[config.mk]
export PLATFORM = asap7
export DESIGN_NAME = instr_fetch
export DESIGN_NICKNAME = d
export VERILOG_FILES = /design/src/rtl/instr_fetch.sv
export SDC_FILE = /design/constraint.sdc
export NUM_CORES = 1
export LEC_CHECK = 0
export BUFFER_PORTS_ARGS = -buffer_cell BUFx2_ASAP7_75t_R
export CORE_UTILIZATION = 37
export CORNER = BC
export DETAILED_ROUTE_END_ITERATION = 8
export GPL_ROUTABILITY_DRIVEN = 0
export PLACE_DENSITY = 0.71
export SYNTH_ARGS = -nofsm -noshare
export SYNTH_HDL_FRONTEND = slang
export SYNTH_SLANG_ARGS = --single-unit
export TNS_END_PERCENT = 1
[constraint.sdc]
# times in ps, capacitances in fF
create_clock -name clk -period 180 [get_ports clk]
set_input_delay 18 -clock clk [delete_from_list [all_inputs] [get_ports clk]]
set_output_delay 18 -clock clk [all_outputs]
set_load 2 [all_outputs]
[src/rtl/instr_fetch.sv]
`default_nettype none
// ============================================================================
// Module      : instr_fetch
// Description : Instruction fetch stage. It owns the PC, issues synchronous
//               RAM reads and presents the registered IR word to the controller.
// Revision    : 1.0 - initial release
// ============================================================================
module instr_fetch #(
    parameter int ADDR_W = 8,
    parameter int IR_W   = 16
) (
    input  logic              clk,
    input  logic              rstn,
    input  logic              fetch_req,
    input  logic              jump,
    input  logic              jz,
    input  logic              z,
    input  logic [ADDR_W-1:0] br_addr,
    output logic              imem_en,
    output logic [ADDR_W-1:0] imem_addr,
    input  logic [IR_W-1:0]   imem_rdata,
    output logic [IR_W-1:0]   IR,
    output logic              ir_valid,
    output logic              busy,
    output logic [ADDR_W-1:0] pc
);

    localparam logic [1:0] c_idle    = 2'd0;
    localparam logic [1:0] c_issue   = 2'd1;
    localparam logic [1:0] c_capture = 2'd2;

    localparam logic [ADDR_W-1:0] c_pc_one = {{(ADDR_W-1){1'b0}}, 1'b1};

    logic [1:0]        r_state;
    logic [ADDR_W-1:0] r_pc;
    logic [IR_W-1:0]   r_ir;
    logic              r_ir_valid;
    logic              w_redirect;

    assign w_redirect = jump | (jz & z);

    always_ff @(posedge clk) begin
        if (!rstn) begin
            r_state    <= c_idle;
            r_pc       <= '0;
            r_ir       <= '0;
            r_ir_valid <= 1'b0;
        end else begin
            r_ir_valid <= 1'b0;
            case (r_state)
                c_idle: begin
                    // Redirect and fetch may coincide; ISSUE then reads the new PC.
                    if (w_redirect) begin
                        r_pc <= br_addr;
                    end
                    if (fetch_req) begin
                        r_state <= c_issue;
                    end
                end
                c_issue: begin
                    r_state <= c_capture;
                end
                c_capture: begin
                    r_ir       <= imem_rdata;
                    r_pc       <= r_pc + c_pc_one;
                    r_ir_valid <= 1'b1;
                    r_state    <= c_idle;
                end
                default: begin
                    r_state <= c_idle;
                end
            endcase
        end
    end

    assign imem_en   = (r_state == c_issue);
    assign imem_addr = r_pc;
    assign busy      = (r_state != c_idle);
    assign IR        = r_ir;
    assign ir_valid  = r_ir_valid;
    assign pc        = r_pc;

endmodule
`default_nettype wire

[asap7_excerpts/config.mk]
# Some lines of asap7/config.mk
# A value set with ?= is a default, which the design's own settings replace.
export DONT_USE_CELLS          = *x1p*_ASAP7* *xp*_ASAP7*
export DONT_USE_CELLS          += SDF* ICG*
export PLACE_DENSITY ?= 0.60
export MIN_ROUTING_LAYER       ?= M2
export MIN_CLK_ROUTING_LAYER   ?= M4
export MAX_ROUTING_LAYER       ?= M7
[asap7_excerpts/tech.lef]
# Some lines of asap7/lef/asap7_tech_1x_201209.lef
LAYER M1
  TYPE ROUTING ;
  DIRECTION VERTICAL ;
  PITCH 0.036 ;
  WIDTH 0.018 ;
END M1
LAYER M2
  TYPE ROUTING ;
  DIRECTION HORIZONTAL ;
  WIDTH 0.018 ;
  PITCH 0.045 0.036 ;
END M2
LAYER M3
  TYPE ROUTING ;
  DIRECTION VERTICAL ;
  PITCH 0.036 ;
  WIDTH 0.018 ;
END M3
LAYER M4
  TYPE ROUTING ;
  DIRECTION HORIZONTAL ;
  PITCH 0.048 ;
  WIDTH 0.024 ;
END M4
LAYER M5
  TYPE ROUTING ;
  DIRECTION VERTICAL ;
  PITCH 0.048 ;
  WIDTH 0.024 ;
END M5
LAYER M6
  TYPE ROUTING ;
  DIRECTION HORIZONTAL ;
  PITCH 0.064 ;
  WIDTH 0.032 ;
END M6
LAYER M7
  TYPE ROUTING ;
  DIRECTION VERTICAL ;
  PITCH 0.064 ;
  WIDTH 0.032 ;
  TYPE ROUTING ;
  DIRECTION VERTICAL ;
END M7
# Some lines of asap7/lef/asap7sc7p5t_28_R_1x_220121a.lef
SITE asap7sc7p5t
  CLASS CORE ;
  SIZE 0.054 BY 0.270 ;
END asap7sc7p5t
[asap7_excerpts/setRC.tcl]
# Some lines of asap7/setRC.tcl
# kohm/um and fF/um, for estimates until the routed wires are extracted.
set_layer_rc -layer M2 -resistance 4.62311E-02 -capacitance 1.84542E-01
set_layer_rc -layer M3 -resistance 3.63251E-02 -capacitance 1.53955E-01
set_layer_rc -layer M4 -resistance 2.03083E-02 -capacitance 1.89434E-01
set_layer_rc -layer M5 -resistance 1.93005E-02 -capacitance 1.71593E-01
set_layer_rc -layer M6 -resistance 1.18619E-02 -capacitance 1.76146E-01
set_layer_rc -layer M7 -resistance 1.25311E-02 -capacitance 1.47030E-01
set_wire_rc -signal -resistance 3.23151E-02 -capacitance 1.73323E-01
set_wire_rc -clock -resistance 5.13971E-02 -capacitance 1.44549E-01
[asap7_excerpts/cells.lib]
/* Parts of the Liberty data used for synthesis and timing (excerpt, values as in the source).
   Cells: for some kinds of gate, the type with the most instances after synthesis (run 1). Some
   cells of the worst setup path after synthesis (run 1) are included. Delay tables are given for
   some arcs of that path, cut to the rows and columns near its slews and loads. Of an arc's
   conditions, only those that set its delay on the path are kept. Further tables are examples, with
   their first few index points only. Units and nominal conditions, the same in each file, are given
   once. Everything else is left out. */
/* asap7/lib/NLDM/asap7sc7p5t_INVBUF_RVT_FF_nldm_220122.lib.gz */
library (asap7sc7p5t_INVBUF_RVT_FF_nldm_211120) {
  delay_model : table_lookup;
  capacitive_load_unit (1,ff);
  leakage_power_unit : "1pW";
  time_unit : "1ps";
  voltage_unit : "1V";
  input_threshold_pct_fall : 50;
  input_threshold_pct_rise : 50;
  nom_temperature : 0;
  nom_voltage : 0.77;
  output_threshold_pct_fall : 50;
  output_threshold_pct_rise : 50;
  slew_lower_threshold_pct_fall : 10;
  slew_lower_threshold_pct_rise : 10;
  slew_upper_threshold_pct_fall : 90;
  slew_upper_threshold_pct_rise : 90;
  operating_conditions (PVT_0P77V_0C) {
    process : 1;
    temperature : 0;
    voltage : 0.77;
  }
  cell (INVx1_ASAP7_75t_R) {
    area : 0.04374;
    leakage_power () {
      value : 32.6162;
    }
    pin (Y) {
      direction : output;
      function : "!A";
    }
    pin (A) {
      direction : input;
      capacitance : 0.683716;
    }
  }
}
/* asap7/lib/NLDM/asap7sc7p5t_OA_RVT_FF_nldm_211120.lib.gz */
library (asap7sc7p5t_OA_RVT_FF_nldm_211120) {
  lu_table_template (delay_template_7x7_x1) {
    variable_1 : input_net_transition;
    variable_2 : total_output_net_capacitance;
  }
  cell (OA211x2_ASAP7_75t_R) {
    area : 0.11664;
    leakage_power () {
      value : 109.87;
    }
    pin (Y) {
      direction : output;
      function : "(A1 * B * C) + (A2 * B * C)";
      timing () {
        related_pin : "A2";
        timing_sense : positive_unate;
        timing_type : combinational;
        cell_fall (delay_template_7x7_x1) {
          index_1 ("5, 10, 20");
          index_2 ("1.44, 2.88");
          values ( \
            "22.2619, 25.0591", \
            "23.5575, 26.3436", \
            "26.6167, 29.4031" \
          );
        }
      }
    }
    pin (A1) {
      direction : input;
      capacitance : 0.541166;
    }
    pin (A2) {
      direction : input;
      capacitance : 0.570419;
    }
    pin (B) {
      direction : input;
      capacitance : 0.437017;
    }
    pin (C) {
      direction : input;
      capacitance : 0.447261;
    }
  }
  cell (OA22x2_ASAP7_75t_R) {
    area : 0.1458;
    pin (Y) {
      direction : output;
      function : "(A1 * B1) + (A1 * B2) + (A2 * B1) + (A2 * B2)";
      timing () {
        related_pin : "B1";
        timing_sense : positive_unate;
        timing_type : combinational;
        when : "(A1 * A2 * !B2)";
        cell_fall (delay_template_7x7_x1) {
          index_1 ("10, 20, 40");
          index_2 ("1.44, 2.88, 5.76");
          values ( \
            "20.0223, 22.5386, 26.6969", \
            "22.3769, 24.8718, 28.9716", \
            "26.3555, 28.9164, 33.1146" \
          );
        }
      }
    }
    pin (A1) {
      direction : input;
      capacitance : 0.610814;
    }
    pin (A2) {
      direction : input;
      capacitance : 0.649591;
    }
    pin (B1) {
      direction : input;
      capacitance : 0.563203;
    }
    pin (B2) {
      direction : input;
      capacitance : 0.618206;
    }
  }
}
/* asap7/lib/NLDM/asap7sc7p5t_SIMPLE_RVT_FF_nldm_211120.lib.gz */
library (asap7sc7p5t_SIMPLE_RVT_FF_nldm_250407) {
  lu_table_template (delay_template_7x7) {
    variable_1 : input_net_transition;
    variable_2 : total_output_net_capacitance;
  }
  cell (OR3x1_ASAP7_75t_R) {
    area : 0.08748;
    pin (Y) {
      direction : output;
      function : "(A) + (B) + (C)";
      timing () {
        related_pin : "C";
        timing_sense : positive_unate;
        timing_type : combinational;
        cell_fall (delay_template_7x7) {
          index_1 ("10, 20, 40, 80");
          index_2 ("1.44, 2.88");
          values ( \
            "23.1986, 27.4568", \
            "24.8895, 29.1497", \
            "27.5249, 31.9081", \
            "31.6153, 36.1276" \
          );
        }
      }
    }
    pin (A) {
      direction : input;
      capacitance : 0.653695;
    }
    pin (B) {
      direction : input;
      capacitance : 0.613187;
    }
    pin (C) {
      direction : input;
      capacitance : 0.646268;
    }
  }
  cell (OR4x1_ASAP7_75t_R) {
    area : 0.10206;
    pin (Y) {
      direction : output;
      function : "(A) + (B) + (C) + (D)";
      timing () {
        related_pin : "B";
        timing_sense : positive_unate;
        timing_type : combinational;
        cell_fall (delay_template_7x7) {
          index_1 ("20, 40");
          index_2 ("2.88, 5.76");
          values ( \
            "34.3977, 42.3257", \
            "38.4304, 46.4657" \
          );
        }
      }
    }
    pin (A) {
      direction : input;
      capacitance : 0.65693;
    }
    pin (B) {
      direction : input;
      capacitance : 0.613645;
    }
    pin (C) {
      direction : input;
      capacitance : 0.612334;
    }
    pin (D) {
      direction : input;
      capacitance : 0.630443;
    }
  }
}
/* asap7/lib/NLDM/asap7sc7p5t_SEQ_RVT_FF_nldm_220123.lib */
library (asap7sc7p5t_SEQ_RVT_FF_nldm_220123) {
  lu_table_template (delay_template_7x7) {
    variable_1 : input_net_transition;
    variable_2 : total_output_net_capacitance;
  }
  power_lut_template (passive_power_template_7x1) {
    variable_1 : input_transition_time;
  }
  cell (DFFHQNx1_ASAP7_75t_R) {
    area : 0.2916;
    leakage_power () {
      value : 150.698;
    }
    pin (QN) {
      direction : output;
      function : "IQN";
      timing () {
        related_pin : "CLK";
        timing_sense : non_unate;
        timing_type : rising_edge;
        cell_fall (delay_template_7x7) {
          index_1 ("5, 10, 20");
          index_2 ("1.44, 2.88, 5.76");
          values ( \
            "35.789, 41.5655, 50.4255", \
            "37.3171, 43.095, 51.954", \
            "40.0331, 45.8049, 54.6668" \
          );
        }
      }
    }
    pin (CLK) {
      direction : input;
      capacitance : 0.52201;
      internal_power () {
        when : "(!D * !QN)";
        fall_power (passive_power_template_7x1) {
          index_1 ("5, 10, 20");
          values ( \
            "0.729938, 0.724046, 0.718802" \
          );
        }
      }
    }
    pin (D) {
      direction : input;
      capacitance : 0.62135;
    }
    ff (IQN,IQNN) {
      clocked_on : "CLK";
      next_state : "!D";
    }
  }
}
# Use of the excerpt's cells after synthesis (run 1)
# cell n area_um2
set synth_cells_by_type {}
lappend synth_cells_by_type {INVx1 28 1.225}
lappend synth_cells_by_type {DFFHQNx1 27 7.873}
lappend synth_cells_by_type {OA211x2 21 2.449}
lappend synth_cells_by_type {OA22x2 3 0.437}
lappend synth_cells_by_type {OR3x1 3 0.262}
lappend synth_cells_by_type {OR4x1 1 0.102}
lappend synth_cells_by_type {{other types (18)} 71 6.751}
lappend synth_cells_by_type {total 154 19.100}

# Cell delays on the worst setup path before layout (run 1)
# No wires, ideal clock.
dict set report synth_path_start {
  kind {register -> register}
  launch_clock_arrival_ps 0.0
}
# cell pins edge_in_out input_slew_ps load_fF cell_delay_ps
set synth_path_arcs {}
lappend synth_path_arcs {DFFHQNx1 {CLK -> QN} {rise -> fall} 0.0 3.47 41.9}
lappend synth_path_arcs {OR4x1 {B -> Y} {fall -> fall} 27.5 3.58 37.9}
lappend synth_path_arcs {OR3x1 {C -> Y} {fall -> fall} 24.2 2.33 28.1}
lappend synth_path_arcs {OA22x2 {B1 -> Y} {fall -> fall} 16.5 0.57 20.0}
lappend synth_path_arcs {OA211x2 {A2 -> Y} {fall -> fall} 7.1 0.62 21.2}
dict set report synth_path_end {
  t_arrival_ps 149.1
  required_ps 169.9
  setup_slack_ps 20.8
}

==> out/qor.csv, run 1 <==
metric;value;unit
clk_skew;5.11;ps
largest net degree at the start of global routing;28;
Skew-Pair Late Insertion Delay;40;ps
crit share post-route;92.4;%
fraction of post-synthesis cell area in the top cell type by area;41.2;%
core area;50.0;sq um
Max Clock Freq;6010;MHz
diode count;0;
CTS resizes;0;
fraction of registers with async set or reset after synthesis;0;%
I/O pin cnt;65;
fraction of synthesized cell area in xor and xnor cells;0;%
CP Launch Type;flip-flop;
Rel. slew slack;80.7;%
Avg WL per Cell;1.48;microns
total power;0.566;mW
PwrDens;21100;nW/um^2
compound-cell area share of the yosys netlist;33.5;%
Simple-Gate Fraction of Synth Area;11.5;%
endpoints failing hold;0;
GRT Overall Usage;6.30;%
MaxCap Viol Count;0;
nets;263;
Netlist cell types;24;
Initial DRC Count;16;
Synth top cells by count;INVx1 (28), DFFHQNx1 (27), OA211x2 (21);
Pre-antenna DRT Iters;2;
PnR worst setup slack;13.7;ps
fin util;53.6;%
placed insts;261;
fin cells;284;
Root Buffer;BUFx2;
post-route cell area;26.8;sq um
Seq pwr share;44.7;%
post-synth top area cell;DFFHQNx1;
cells after synthesis;154;
synth warn;1;
DP Area;24.8;sq um
total grt overflow;0;
Initial Util;38.2;%
Min Hold Slack;6.45;ps
CTS Buffer Depth;2;
largest family of logic cells by synthesized area;compound AO/OA/AOI/OAI gates;
clk slew on worst S/H paths;38;ps
Peak supply drop;5740;uV
CTS sink cnt;27;
H-tree levels;1;
worst setup path class;reg2out;
Via density;5.80;
RSZ-0062 raised after global routing;false;
Clk pwr share;30.5;%
fin crit period;166;ps
combinational power share;24.8;%
Port Buffers;64;
routed wire length;421;microns
Leakage;16.9;nW
syn avg cell area;0.124;sq um
main area contributors after synthesis;DFFHQNx1 (41%), OA211x2 (13%), AO21x1 (7.8%);
vias in the first global route;1612;
R2R cell count;4;
die area;84.3;sq um
post-synthesis adder-cell area fraction;0;%
HP Class;in2reg;
Setup TNS Final;0;ps
Std-Cell Rows;26;
antenna viol nets, final;0;
first-pass GRT wire length;697;microns
Pint;0.418;mW
Setup WS pre-CTS;22.0;ps
Post-route DRC;0;
mapped cell area;19.1;sq um
routed vias;1646;
crit-path max FO;8;
most common cell in the netlist;INVx1;
Synth Register Bits;27;
DIE WIDTH;9.18;microns
Final Setup Violations;0;
die height;9.18;microns
register area share after synthesis;41.2;%
CTS tree;done;
Switching Share;26.1;%
CTS buffer count;3;
Final HPWL DP;310;microns
Max Slew Vio Count;0;
CP endpoint kind;output port;
Data required, critical path;162;ps
sw power;0.148;mW
share of cells above drive strength 1;59.1;%
Synth Flop Type;DFFHQNx1;
syn_nets;184;
Area Overhead vs Synth;40.5;%
status;completed;
Hold Path Stages;3;
WP data arrival;148;ps
Slew @ Worst Pin;61.7;ps
-- sequential cells by signal, summed over array words and instances (netlist names) --
signal / flops
ir_valid: 1
imem_addr: 8
r_state: 2
IR: 16
-- critical path, stage by stage (launching register included) --
cell and delay [ps]:
DFFHQNx1 52, BUFx3 24, AND2x2 17, BUFx2 15
-- what timing repair did --
action,CTS,global route
hold buffers,19,0
setup buffers,0,0
hold endpoints to repair,18,0
-- power by group through the flow --
stage / registers [mW] / clock network, mW / logic [mW]
4_1_cts: 0.253 / 0.175 / 0.142
6_report: 0.253 / 0.173 / 0.140
5_1_grt: 0.254 / 0.179 / 0.147
2_1_floorplan: 0.264 / 0 / 0.0874
3_5_place_dp: 0.262 / 0 / 0.132
3_3_place_gp: 0.261 / 0 / 0.132
-- layout make-up --
type | count | area [sq um]
Tap cell | 52 | 1.52
Clock buffer | 4 | 0.656
Fill cell | 279 | 23.2
Sequential cell | 27 | 7.87
Timing Repair Buffer | 92 | 6.90
Inverter | 29 | 1.30
Multi-Input combinational cell | 80 | 8.59
-- routing by layer --
| metal | routed length [microns] | share of wire, % | track usage, % | vias to the layer above |
|---|---|---|---|---|
| M1 | - | - | - | 671 |
| M2 | 178 | 42 | 13.8 | 825 |
| M3 | 172 | 41 | 11.1 | 117 |
| M4 | 43 | 10 | 2.49 | 33 |
| M5 | 26 | 6.2 | 3.55 | 0 |
| M6 | 0 | 0 | 0 | 0 |
| M7 | 0 | 0 | 0 | - |
-- logic make-up after synthesis --
| family | after synthesis |
|---|---|
| buf+inv | 47 |
| simple gates | 23 |
| flops | 27 |
| compound gates | 57 |
-- final timing paths --
kind	from	endpoint	slack, ps
setup reg to reg	r_state[0]	imem_addr[5]	20
setup / recovery	r_state[1]	imem_en	14
hold reg to reg	imem_addr[5]	imem_addr[5]	52
hold / removal	imem_rdata[15]	IR[15]	6
-- placed cells by master, fill, tap and decap left out, types with 2 or more instances in the layout --
cell / count
OAI21x1: 5
AO21x1: 17
OA211x2: 21
BUFx3: 8
AND2x2: 4
INVx1: 28
OA22x2: 3
OR2x4: 2
AND4x1: 2
NAND2x1: 4
OR3x1: 3
AND3x1: 3
OA21x2: 7
DFFHQNx1: 27
AOI211x1: 2
BUFx2: 86
No activity file was read; power rests on OpenSTA's default activity.
==> inputs of run 2 (changes only) <==
Settings changed: CORE_UTILIZATION 37 to 35, PLACE_DENSITY 0.71 to 0.68, SKIP_LAST_GASP set to 1.
==> run 2 against run 1 <==
Net effect:
- sequential power barely moved
- combinational power is essentially flat
- wire length down 3.6%
- largest cell class unchanged
- largest power group unchanged
- highest routed layer unchanged
==> out/qor.csv, run 2 (synthesis results as in run 1) <==
metric;value;unit
status;completed;
Area Overhead vs Synth;39.0;%
Std-Cell Rows;27;
antenna viol nets, final;0;
R2R Path Start;r_state[1];
cts hold-fix bufs;19;
CTS buffer count;3;
Initial DRC Count;24;
DR top layer;M5;
Skew-Pair Late Insertion Delay;38;ps
routed wire length;406;microns
Hold Crit Endpoint;imem_addr[5];
r2r setup slk;12;ps
Initial Util;35.7;%
Worst Path Buf+Inv;2;
max reg flops;16;
R2R cell count;5;
Switching Share;28.7;%
Slowest-stage cell, CP;DFFHQNx1;
Root Buffer;BUFx2;
commonest non-fill, non-tap cell in the layout;BUFx2;
die height;9.39;microns
Max Slew Vio Count;0;
Hold Path Stages;3;
vias in the first global route;1626;
PnR worst setup slack;11.7;ps
Peak supply drop;4470;uV
HP Class;in2reg;
most frequent CP cell;AOI211x1;
critical hold path startpoint;br_addr[5];
R2R Path End;imem_addr[1];
Final Setup Violations;0;
crit share post-route;93.5;%
most frequent cells in the layout;BUFx2 (87), INVx1 (28), DFFHQNx1 (27);
routed vias;1640;
CTS resizes;0;
M4 wire len;49;microns
Leakage;16.5;nW
Avg WL per Cell;1.41;microns
WP data arrival;198;ps
combinational power share;28.3;%
Max Clock Freq;5940;MHz
H-tree levels;1;
fin crit period;168;ps
total power;0.491;mW
Seq pwr share;51.6;%
Post-CTS Setup Repair Bufs;0;
Rel. slew slack;81.1;%
CTS tree;done;
M2 wire length;158;microns
I/O pin cnt;65;
CTS sink cnt;27;
M3 Routed Length;174;microns
largest net degree at the start of global routing;28;
crit-path max cell delay;57;ps
Port Buffers;64;
Post-route DRC;0;
diode count;0;
Slew @ Worst Pin;60.6;ps
Final HPWL DP;299;microns
clk slew on worst S/H paths;34;ps
nets;264;
Pre-antenna DRT Iters;2;
Setup WS pre-CTS;15.6;ps
worst setup path class;reg2reg;
sw power;0.141;mW
GRT Overall Usage;5.79;%
DIE WIDTH;9.39;microns
CP endpoint kind;flip-flop;
endpoints failing hold;0;
total grt overflow;0;
Pint;0.350;mW
crit-path max FO;15;
PwrDens;18500;nW/um^2
MaxCap Viol Count;0;
clk_skew;3.14;ps
Data required, critical path;210;ps
Setup TNS Final;0;ps
core area;53.5;sq um
die area;88.1;sq um
CP top delay family;flip-flops;
first-pass GRT wire length;661;microns
fillers;296;
RSZ-0062 raised after global routing;false;
CP Launch Type;flip-flop;
Clk pwr share;20.1;%
CTS Buffer Depth;2;
Via density;5.71;
crit-path cells;INVx3, NAND2x1, BUFx3, AOI211x1, AOI211x1;
share of cells above drive strength 1;59.2;%
## run 2: final cells by class
| cell class | instances | area (sq um) | area share [%] |
|---|---|---|---|
| Multi-Input combinational cell | 80 | 8.59 | 32.3 |
| Sequential cell | 27 | 7.87 | 29.7 |
| Timing Repair Buffer | 93 | 6.93 | 26.1 |
| Tap cell | 54 | 1.57 | 5.93 |
| Inverter | 29 | 1.30 | 4.89 |
| Clock buffer | 4 | 0.292 | 1.10 |
## run 2: worst reg2reg max path: stages, from the launching register on
cell and delay (ps):
DFFHQNx1 57, INVx3 21, NAND2x1 24, BUFx3 26, AOI211x1 20, AOI211x1 13
## run 2: power by group through the flow
stage / logic, mW / clock network, mW / registers, mW
after floorplan: 0.0874 / 0 / 0.264
after global placement: 0.131 / 0 / 0.262
after detailed placement: 0.131 / 0 / 0.262
after CTS: 0.140 / 0.0995 / 0.254
after global routing: 0.146 / 0.107 / 0.254
final: 0.139 / 0.0988 / 0.254
## run 2: per-stage QoR
step | instances | utilization [%] | area [sq um] | hold slack, ps
floorplan | 154 | - | 19.1 | 18.7
global placement | 264 | 46.5 | 24.9 | 30.8
detailed placement | 264 | 46.5 | 24.9 | 30.9
CTS | 287 | 49.6 | 26.6 | 7.32
global route | 287 | 49.6 | 26.6 | 5.75
finish | 287 | 49.6 | 26.6 | 7.41
## run 2: how the worst max path moves through the flow
stage | startpoint | end | slack, ps | cells after the start
after global placement | imem_addr[3] | imem_addr[6] | 16 | 4
after detailed placement | r_state[1] | imem_addr[1] | 16 | 5
after floorplan | imem_addr[1] | imem_addr[4] | 21 | 4
after global routing | r_state[1] | imem_addr[1] | 5 | 5
final | r_state[1] | imem_addr[1] | 12 | 5
after CTS | r_state[1] | imem_en | 11 | 3
## run 2: routing by layer
metal  global-route usage (%)  vias to the layer above
M1                          -                      673
M2                       12.2                      826
M3                       10.5                      107
M4                       3.03                       34
M5                       2.82                        0
M6                          0                        0
M7                          0                        -
==> inputs of run 3 (changes only) <==
Settings changed: CTS_BUF_LIST set to BUFx4_ASAP7_75t_R BUFx8_ASAP7_75t_R, MAX_ROUTING_LAYER set to M5, TNS_END_PERCENT 1 to not set.
==> run 3 against run 2 <==
Net effect:
- sequential share of layout area shrank 0.13 points
- sequential cell count is the same
- core utilization grew 0.22 points
- register-to-register slack gained 3 ps
- via count shrank 1.2%
- maximum frequency shrank 0.11%
- sequential power is essentially flat
- clock skew shrank 1.2 ps
- setup slack lost 0.18 ps
- critical path type is now reg2out
- highest routed layer unchanged
==> out/qor.csv, run 3 (synthesis results as in run 1) <==
metric;value;unit
status;completed;
crit-path max FO;6;
CTS tree;done;
R2R Path End;imem_addr[1];
fin util;49.8;%
antenna viol nets, final;0;
core area;53.5;sq um
die height;9.39;microns
Std-Cell Rows;27;
I/O pin cnt;65;
Area Overhead vs Synth;39.6;%
WP data arrival;151;ps
vias in the first global route;1643;
Min Hold Slack;5.60;ps
Setup TNS Final;0;ps
Avg WL per Cell;1.43;microns
r2r setup slk;14;ps
Max Slew Vio Count;0;
Hold Path Stages;3;
PwrDens;19300;nW/um^2
Initial DRC Count;23;
fin crit period;169;ps
fillers;299;
largest net degree at the start of global routing;28;
Pre-antenna DRT Iters;3;
clk_skew;1.98;ps
Final HPWL DP;301;microns
GRT Overall Usage;7.66;%
CP Launch Type;flip-flop;
Max Clock Freq;5930;MHz
Rel. slew slack;80.8;%
MaxCap Viol Count;0;
clk slew on worst S/H paths;21;ps
Data required, critical path;162;ps
total power;0.514;mW
Via density;5.65;
Peak supply drop;4470;uV
DR top layer;M5;
nets;264;
DIE WIDTH;9.39;microns
most frequent cells in the layout;BUFx2 (83), INVx1 (28), DFFHQNx1 (27);
crit share post-route;93.6;%
critical hold path startpoint;br_addr[5];
Root Buffer;BUFx4;
endpoints failing hold;0;
R2R Path Start;r_state[1];
CP endpoint kind;output port;
first-pass GRT wire length;680;microns
CTS Buffer Depth;2;
M2 wire length;167;microns
placed insts;264;
routed wire length;411;microns
M3 Routed Length;176;microns
diode count;0;
total grt overflow;0;
commonest non-fill, non-tap cell in the layout;BUFx2;
share of cells above drive strength 1;59.2;%
R2R cell count;5;
Initial Util;35.7;%
Skew-Pair Late Insertion Delay;41;ps
Hold Crit Endpoint;imem_addr[5];
die area;88.1;sq um
H-tree levels;1;
HP Class;in2reg;
max reg flops;16;
Post-route DRC;0;
Final Setup Violations;0;
M4 wire len;45;microns
worst setup path class;reg2out;
fin cells;287;
routed vias;1621;
RSZ-0062 raised after global routing;false;
Slew @ Worst Pin;61.4;ps
CTS sink cnt;27;
Leakage;16.6;nW
CTS buffer count;3;
Port Buffers;64;
## run 3: worst max-delay path: stages, from the launching register on
cell	delay (ps)
DFFHQNx1	53
BUFx3	25
AND2x2	16
BUFx2	15
## run 3: metrics by stage
stage,cell area [sq um],worst slack (ps)
after CTS,26.7,10.7
after global routing,26.7,6.32
after detailed placement,24.9,15.2
final,26.7,11.5
after floorplan,19.1,20.8
after global placement,24.9,15.5
## run 3: routing by layer
metal	vias to the layer above	GRT usage, %
M1	673	-
M2	814	12.6
M6	0	-
M3	101	11.1
M5	0	2.48
M7	-	-
M4	33	2.75
## run 3: timing repair
item,4_1_cts,5_1_grt
setup buffers,0,0
gates resized for setup,0,0
hold buffers,19,0
hold endpoints to repair,18,0
## run 3: worst max-delay path by stage
stage / from / end / slack [ps] / depth (start not counted)
finish: r_state[1] / imem_en / 11 / 3
global route: r_state[1] / imem_en / 6 / 3
CTS: r_state[1] / imem_en / 11 / 3
detailed placement: r_state[1] / imem_addr[1] / 15 / 5
global placement: imem_addr[3] / imem_addr[6] / 15 / 4
floorplan: imem_addr[1] / imem_addr[4] / 21 / 4
## run 3: report_power, final
group          switching [mW]  internal [mW]
sequential            0.00898          0.244
clock                  0.0683         0.0535
combinational          0.0634         0.0757
total                   0.141          0.373
## run 3: area by class of cell
| type | count | area (sq um) | area share [%] |
|---|---|---|---|
| repair buffers | 93 | 6.93 | 26.0 |
| multi-input cells | 80 | 8.59 | 32.2 |
| clock buffers | 4 | 0.408 | 1.53 |
| inverters | 29 | 1.30 | 4.87 |
| flip-flops and latches | 27 | 7.87 | 29.5 |
| well taps | 54 | 1.57 | 5.90 |
